File: config.mk
export PLATFORM = asap7
export DESIGN_NAME = hamming74_serial_rx
export DESIGN_NICKNAME = d
export VERILOG_FILES = /design/src/rtl/hamming74_pkg.sv /design/src/rtl/hamming74_decode.sv /design/src/rtl/hamming74_serial_rx.sv
export SDC_FILE = /design/constraint.sdc
export NUM_CORES = 1
export LEC_CHECK = 0
export ABC_AREA = 1
export BUFFER_PORTS_ARGS = -buffer_cell BUFx2_ASAP7_75t_R
export CAP_MARGIN = 20
export CORE_MARGIN = 1
export CORE_UTILIZATION = 50
export CORNER = BC
export DETAILED_ROUTE_END_ITERATION = 7
export GPL_ROUTABILITY_DRIVEN = 0
export PLACE_DENSITY = 0.71
export SYNTH_ARGS = -nofsm -noshare
export SYNTH_HDL_FRONTEND = slang
export SYNTH_SLANG_ARGS = --single-unit
File: constraint.sdc
# times in ps, capacitances in fF
create_clock -name io_in -period 285 [get_ports io_in]
set_clock_uncertainty 15 [all_clocks]
set_input_delay 28.5 -clock io_in [delete_from_list [all_inputs] [get_ports io_in]]
set_output_delay 28.5 -clock io_in [all_outputs]
set_load 1 [all_outputs]
File: src/rtl/hamming74_pkg.sv
// Shared definitions for the Hamming(7,4) serial link: FSM states,
// codeword bit positions and io_out bit indices.
package hamming74_pkg;

  typedef enum logic [1:0] {
    ST_IDLE  = 2'd0,
    ST_START = 2'd1,
    ST_DATA  = 2'd2,
    ST_STOP  = 2'd3
  } state_e;

  // Codeword vector bit n-1 holds c_n, so c1 is bit 0 and arrives first.
  localparam int unsigned POS_P1 = 0;
  localparam int unsigned POS_P2 = 1;
  localparam int unsigned POS_D0 = 2;
  localparam int unsigned POS_P4 = 3;
  localparam int unsigned POS_D1 = 4;
  localparam int unsigned POS_D2 = 5;
  localparam int unsigned POS_D3 = 6;

  localparam int unsigned O_DATA_LSB = 0;
  localparam int unsigned O_VALID    = 4;
  localparam int unsigned O_CORR     = 5;
  localparam int unsigned O_FERR     = 6;
  localparam int unsigned O_BUSY     = 7;

endpackage

File: src/rtl/hamming74_decode.sv
// Combinational Hamming(7,4) single-error corrector: syndrome, corrected
// codeword and extracted data nibble.
module hamming74_decode
  import hamming74_pkg::*;
(
  input  logic [6:0] i_code,
  output logic [3:0] o_data,
  output logic [2:0] o_syn,
  output logic       o_corrected
);

  logic [6:0] w_fix;

  assign o_syn[0] = i_code[POS_P1] ^ i_code[POS_D0] ^ i_code[POS_D1] ^ i_code[POS_D3];
  assign o_syn[1] = i_code[POS_P2] ^ i_code[POS_D0] ^ i_code[POS_D2] ^ i_code[POS_D3];
  assign o_syn[2] = i_code[POS_P4] ^ i_code[POS_D1] ^ i_code[POS_D2] ^ i_code[POS_D3];

  // The syndrome names the 1-based position of the flipped bit.
  always_comb begin
    w_fix = i_code;
    if (o_syn != 3'd0) w_fix[o_syn - 3'd1] = ~i_code[o_syn - 3'd1];
  end

  assign o_data      = {w_fix[POS_D3], w_fix[POS_D2], w_fix[POS_D1], w_fix[POS_D0]};
  assign o_corrected = (o_syn != 3'd0);

endmodule

File: src/rtl/hamming74_serial_rx.sv
// Oversampling serial receiver for Hamming(7,4) frames on the TinyTapeout
// pin interface: sync, framing FSM, shift register and registered outputs.
module hamming74_serial_rx
  import hamming74_pkg::*;
#(
  parameter int CLKS_PER_BIT = 2
) (
  input  logic [7:0] io_in,
  output logic [7:0] io_out
);

  localparam int HALF = CLKS_PER_BIT / 2;
  localparam int CW   = (CLKS_PER_BIT > 2) ? $clog2(CLKS_PER_BIT) : 1;

  logic          w_clk, w_rst_n, w_rxd;
  logic          r_sync1, r_sync2;
  state_e        r_state, w_state_nxt;
  logic [CW-1:0] r_cnt, w_cnt_nxt;
  logic [2:0]    r_idx, w_idx_nxt;
  logic [6:0]    r_code;
  logic [3:0]    r_data;
  logic          r_valid, r_corr, r_ferr;
  logic          w_shift, w_confirm, w_stop_ok, w_stop_bad;
  logic [3:0]    w_data;
  logic [2:0]    w_syn;
  logic          w_corr;
  logic          w_unused;

  assign w_clk    = io_in[0];
  assign w_rst_n  = io_in[1];
  assign w_rxd    = io_in[2];
  assign w_unused = &{1'b0, io_in[7:3], w_syn};

  always_ff @(posedge w_clk or negedge w_rst_n) begin
    if (!w_rst_n) begin
      r_sync1 <= 1'b1;
      r_sync2 <= 1'b1;
    end else begin
      r_sync1 <= w_rxd;
      r_sync2 <= r_sync1;
    end
  end

  always_ff @(posedge w_clk or negedge w_rst_n) begin
    if (!w_rst_n) begin
      r_state <= ST_IDLE;
      r_cnt   <= '0;
      r_idx   <= '0;
    end else begin
      r_state <= w_state_nxt;
      r_cnt   <= w_cnt_nxt;
      r_idx   <= w_idx_nxt;
    end
  end

  always_comb begin
    w_state_nxt = r_state;
    w_cnt_nxt   = r_cnt + 1'b1;
    w_idx_nxt   = r_idx;
    w_shift     = 1'b0;
    w_confirm   = 1'b0;
    w_stop_ok   = 1'b0;
    w_stop_bad  = 1'b0;
    case (r_state)
      ST_IDLE: begin
        w_cnt_nxt = '0;
        if (!r_sync2) w_state_nxt = ST_START;
      end
      ST_START: begin
        if (r_cnt == CW'(HALF - 1)) begin
          w_cnt_nxt = '0;
          if (r_sync2) begin
            w_state_nxt = ST_IDLE;
          end else begin
            w_confirm   = 1'b1;
            w_idx_nxt   = '0;
            w_state_nxt = ST_DATA;
          end
        end
      end
      ST_DATA: begin
        if (r_cnt == CW'(CLKS_PER_BIT - 1)) begin
          w_cnt_nxt = '0;
          w_shift   = 1'b1;
          if (r_idx == 3'd6) w_state_nxt = ST_STOP;
          else               w_idx_nxt   = r_idx + 3'd1;
        end
      end
      ST_STOP: begin
        if (r_cnt == CW'(CLKS_PER_BIT - 1)) begin
          w_cnt_nxt   = '0;
          w_state_nxt = ST_IDLE;
          w_stop_ok   = r_sync2;
          w_stop_bad  = ~r_sync2;
        end
      end
      default: w_state_nxt = ST_IDLE;
    endcase
  end

  always_ff @(posedge w_clk or negedge w_rst_n) begin
    if (!w_rst_n) r_code <= '0;
    else if (w_shift) r_code[r_idx] <= r_sync2;
  end

  hamming74_decode u_dec (
    .i_code      (r_code),
    .o_data      (w_data),
    .o_syn       (w_syn),
    .o_corrected (w_corr)
  );

  // A bad stop bit keeps the last good data and corrected flag visible.
  always_ff @(posedge w_clk or negedge w_rst_n) begin
    if (!w_rst_n) begin
      r_data  <= '0;
      r_valid <= 1'b0;
      r_corr  <= 1'b0;
      r_ferr  <= 1'b0;
    end else if (w_confirm) begin
      r_valid <= 1'b0;
      r_ferr  <= 1'b0;
    end else if (w_stop_ok) begin
      r_data  <= w_data;
      r_valid <= 1'b1;
      r_corr  <= w_corr;
    end else if (w_stop_bad) begin
      r_valid <= 1'b0;
      r_ferr  <= 1'b1;
    end
  end

  assign io_out[O_DATA_LSB +: 4] = r_data;
  assign io_out[O_VALID]         = r_valid;
  assign io_out[O_CORR]          = r_corr;
  assign io_out[O_FERR]          = r_ferr;
  assign io_out[O_BUSY]          = (r_state != ST_IDLE);

endmodule

==> results.cfg, run 1 <==
[flow_run]
drv_cap = 0

[critical_path]
critPathKind = reg -> reg
cp.arrival_ps = 268
cpMaxStageDelayCell = DFFASRHQNx1
cp_data_required_time_ps = 294
reg2reg_from = r_code[2]
cp-end-kind = register
max_stage_delay_ps = 70
path_max_fanout = 7
path_cells = XOR2x1 -> NAND2x1 -> NAND3x1 -> AOI21x1 -> XOR2x1 -> INVx2 -> NAND2x2 -> AOI21x1 -> OAI21x1
worstSetupStartpointType = register
startpoint = r_code[2]

[cts]
insertion_delay_ps = 36
cts_tree = built
holdBufCountCts = 0
cts_resized = 0
path_clk_slew_ps = 27
post-cts-setup-buffers = 0

[routing]
wl_per_cell_um = 1.43
remaining_drc_errors = 0
drt_iter0_markers = 24
wl_m3_um = 191
viasPerCell = 6.00
dr_wl_m4_um = 30
dr.pass1.iters = 2
vias = 1536
wl_um = 366
final_antenna_net_count = 0
wirelength_m2_um = 127

[logic_synthesis]
ys_seq_area_share_pct = 36.0
ys_warn_count = 1
synth_top_cell_by_area = DFFASRHQNx1
synth-seq-cells = 22
synth_area_leaders = DFFASRHQNx1 (36%), OAI21x1 (8.6%), AO21x1 (8.3%)
syn_inst = 176
synthFlopType = DFFASRHQNx1
async_reset_ff_share_pct = 100
syn_area_um2 = 23.1
avgSynthCellArea_um2 = 0.131
ys_types = 28
yosysTopAreaCellShare_pct = 36.0

[die]
top_level_ports = 16
start_util_pct = 52.9
fp.coreArea_um2 = 43.7
die_area_um2 = 77.5
die_h_um = 8.80
dieWidth_um = 8.80
row_count = 24

[finish]
post-route-util_pct = 59.8
drive_gt1_share_pct = 20.2
synthToLayoutAreaGrowth_pct = 13.0
nNetsFinal = 216
diodes = 0

[timing]
finalMaxSlewViolations = 0
slew_headroom_pct = 80.2
rsz0062_at_grt = false
hold_viol_final = 23
finalCriticalPeriod_ps = 260
fin_ws_ps = 25.4
fin_hold_ws_ps = -49.0
fin_crit_sh_pct = 91.1
setup_violations = 0
tns_ps = 0
tightest_slew_ps = 63.4
max_freq_mhz = 3850

[global_routing]
grt_max_degree = 14
overflow = 0
grtUsageTotal_pct = 6.64
grt_pass1_wl_um = 640
grt_pass1_vias = 1518

[status]
violations = negative hold slack
status = finished, violations left

[place]
dp_slack_ps = 30.4
numPortBuffers = 8
dp_hpwl_um = 304

[hold_path]
hp-class = clk -> reg
min-delay-start = io_in[2]
[worst max-delay path, delay by kind of cell, from the launching register on]
| kind | cells | cell delay [ps] |
|---|---|---|
| compound gates | 3 | 37 |
| xor+xnor | 2 | 61 |
| buf+inv | 1 | 10 |
| flops | 1 | 70 |
| simple gates | 3 | 53 |
[state kept, by name, summed over array words and instances (netlist names)]
name     count
r_idx        3
r_corr       1
r_cnt        1
r_sync2      1
r_state      2
r_sync1      1
r_data       4
r_valid      1
r_code       7
r_ferr       1
[worst paths after layout]
path / cells past startpoint / slack, ps / end
max: 9 / 25 / r_data[2]
min reg2reg: 1 / 17 / r_sync2
max in group asynchronous: 2 / 268 / r_sync1
max reg2reg: 9 / 25 / r_data[2]
min: 0 / -49 / r_sync1
min in group asynchronous: 2 / -40 / r_code[6]
[routing by layer]
layer,track usage [%],vias to the layer above,share of wire [%]
M1,-,604,-
M5,4.38,0,4.6
M3,13.0,69,52
M7,0,-,0
M6,0,0,0
M4,3.27,26,8.2
M2,12.1,837,35
[cell type report]
type / count / area (µm²)
clock buffer: 6 / 0.437
clock inverter: 2 / 0.160
tap: 48 / 1.40
fill: 245 / 17.6
timing repair buffer: 10 / 0.758
sequential: 22 / 8.34
inverter: 27 / 1.22
multi-input combinational: 119 / 12.9
tie: 22 / 0.962
[cell families after synthesis]
family | synth area share [%]
other | 0.189
DFF | 36.0
and+or+nand+nor | 24.8
AOI/OAI and AO/OA | 23.6
buffers and inverters | 8.19
xor gates and xnor gates | 7.18
[layout by cell type, fill, tap and decap left out, drive strengths merged]
master	instances
BUF	16
AND2	6
NAND2	18
OA211	1
NAND3	2
NOR3	1
DFFASRHQN	22
NOR2	18
AOI21	9
AND4	1
TIEHI	22
AO21	22
AO22	1
XOR2	10
OR4	1
OAI21	17
OA21	1
OA22	1
AND3	7
INV	29
OR5	3
[cells in the mapped netlist (2+ instances only)]
cell / instances
AND2x2: 6
AND3x1: 7
AO21x1: 22
AOI21x1: 9
BUFx2: 4
BUFx6f: 2
DFFASRHQNx1: 22
INVx1: 24
INVx2: 3
NAND2x1: 15
NAND2x2: 3
NOR2x1: 16
NOR2x2: 2
OAI21x1: 17
OR5x1: 3
XOR2x1: 4
XOR2x2: 6
[per-stage QoR]
stage / instances / cell area [µm²]
global placement: 248 / 25.5
detailed placement: 248 / 25.5
global route: 256 / 26.1
floorplan: 197 / 24.1
CTS: 256 / 26.1
finish: 256 / 26.1
Power of run 1 is left out: the tool's default activity adds up to more than one toggle a clock period on the data nets, which glitch-free logic cannot reach.
==> run 2, diff against run 1 <==
--- a/config.mk
+++ b/config.mk
@@ -6,7 +6,7 @@
 export NUM_CORES = 1
 export LEC_CHECK = 0
 export ABC_AREA = 1
-export BUFFER_PORTS_ARGS = -buffer_cell BUFx2_ASAP7_75t_R
+export BUFFER_PORTS_ARGS = -buffer_cell BUFx3_ASAP7_75t_R
 export CAP_MARGIN = 20
 export CORE_MARGIN = 1
 export CORE_UTILIZATION = 50
==> run 2 against run 1 <==
The flow still finishes with violations (negative hold slack). Fmax down 0.53%. First-iteration DRC count shrank 54%. Routed wire length up 1.1%. Via count decreased by 1.0%. Sequential cell count stayed put. Critical endpoint is now r_data[0].
==> results.cfg, run 2 (same netlist as run 1, synthesis figures left out) <==
[status]
status = finished, violations left
violations = negative hold slack

[critical_path]
critPathKind = reg -> reg
cp.arrival_ps = 268
reg2reg_from = r_code[2]
cp-end-kind = register
cp_data_required_time_ps = 292
startpoint = r_code[2]
worstSetupStartpointType = register
path_max_fanout = 7

[finish]
nNetsFinal = 216
largest_reg_flops = 7
layout_commonest_cell = INVx1
largest_register = r_code
final_cell_mix = INVx1 (24), AO21x1 (22), DFFASRHQNx1 (22), TIEHIx1 (22), OAI21x1 (17)
nFillCells = 248
largestRegisters = r_code: 7 flops, r_data: 4 flops, r_idx: 3 flops
synthToLayoutAreaGrowth_pct = 14.3
drive_gt1_share_pct = 20.2
diodes = 0

[routing]
wl_per_cell_um = 1.45
vias = 1520
drt_iter0_markers = 11
viasPerCell = 5.94
dr_wl_m4_um = 24
wl_m3_um = 194
wirelength_m2_um = 133
remaining_drc_errors = 0
wl_um = 370
dr.pass1.iters = 2
final_antenna_net_count = 0

[timing]
setup_violations = 0
fin_hold_ws_ps = -48.8
tightest_slew_ps = 63.1
slew_headroom_pct = 80.3
hold_viol_final = 23
tns_ps = 0
fin_crit_sh_pct = 91.6
max_freq_mhz = 3830
finalMaxSlewViolations = 0
rsz0062_at_grt = false
finalCriticalPeriod_ps = 261

[cts]
post-cts-setup-buffers = 0
path_clk_slew_ps = 28
holdBufCountCts = 0
cts_resized = 0
cts_tree = built
insertion_delay_ps = 35

[global_routing]
grt_pass1_wl_um = 649
grt_pass1_vias = 1565
grt_max_degree = 13
grtUsageTotal_pct = 6.69
overflow = 0

[hold_path]
hp-class = clk -> reg
min-delay-start = io_in[2]

[die]
die_h_um = 8.80
start_util_pct = 52.9
row_count = 24
top_level_ports = 16
die_area_um2 = 77.5
fp.coreArea_um2 = 43.7
dieWidth_um = 8.80

[place]
dp_hpwl_um = 301
numPortBuffers = 8

[flow_run]
drv_cap = 0
run 2: changes by cell type in the layout (fill, tap and decap cells not counted):
cell   before  now
BUFx8       0    2
INVx4       1    0
BUFx3       2   10
BUFx2      14    6
INVx3       1    0
run 2: cell type report:
cell class | count | area [µm²] | share of cell area, %
Timing Repair Buffer | 10 | 0.875 | 3.31
Tap cell | 48 | 1.40 | 5.29
Tie cell | 22 | 0.962 | 3.64
Sequential cell | 22 | 8.34 | 31.5
Clock buffer | 8 | 0.787 | 2.98
Inverter | 27 | 1.22 | 4.63
Multi-Input combinational cell | 119 | 12.9 | 48.6
run 2: final timing paths:
| kind | to | slack (ps) | depth (start not counted) |
|---|---|---|---|
| min in group asynchronous | r_code[2] | -41 | 2 |
| setup reg to reg | r_data[0] | 24 | 9 |
| setup / recovery | r_data[0] | 24 | 9 |
| hold / removal | r_sync1 | -49 | 0 |
| hold reg to reg | r_sync2 | 18 | 1 |
| max in group asynchronous | r_sync1 | 270 | 2 |
run 2: critical path, cell delays in order, from the launching register on:
cell and delay [ps]:
DFFASRHQNx1 70, XOR2x1 34, NAND2x1 21, NAND3x1 16, AOI21x1 16, XOR2x1 26, INVx2 10, NAND2x2 15
AOI21x1 11, OAI21x1 10
run 2: metrics by stage:
step,cell area [µm²],worst slack (ps),hold slack (ps),util [%],std cells
after detailed placement,25.7,30.6,-40.8,58.7,248
after floorplan,24.1,53.2,-40.8,-,197
final,26.4,24.1,-48.8,60.5,256
after global placement,25.7,34.7,-40.8,58.7,248
after global routing,26.4,18.7,-50.0,60.5,256
after CTS,26.4,25.3,-49.0,60.5,256
run 2: routing by layer:
| metal | vias up | GRT usage, % | share of wire [%] |
|---|---|---|---|
| M7 | - | 0 | 0 |
| M6 | 0 | 0 | 0 |
| M5 | 0 | 4.43 | 4.9 |
| M4 | 23 | 3.38 | 6.5 |
| M3 | 66 | 13.2 | 52 |
| M2 | 828 | 12.0 | 36 |
| M1 | 603 | - | - |
Power of run 2 is left out for the same reason.
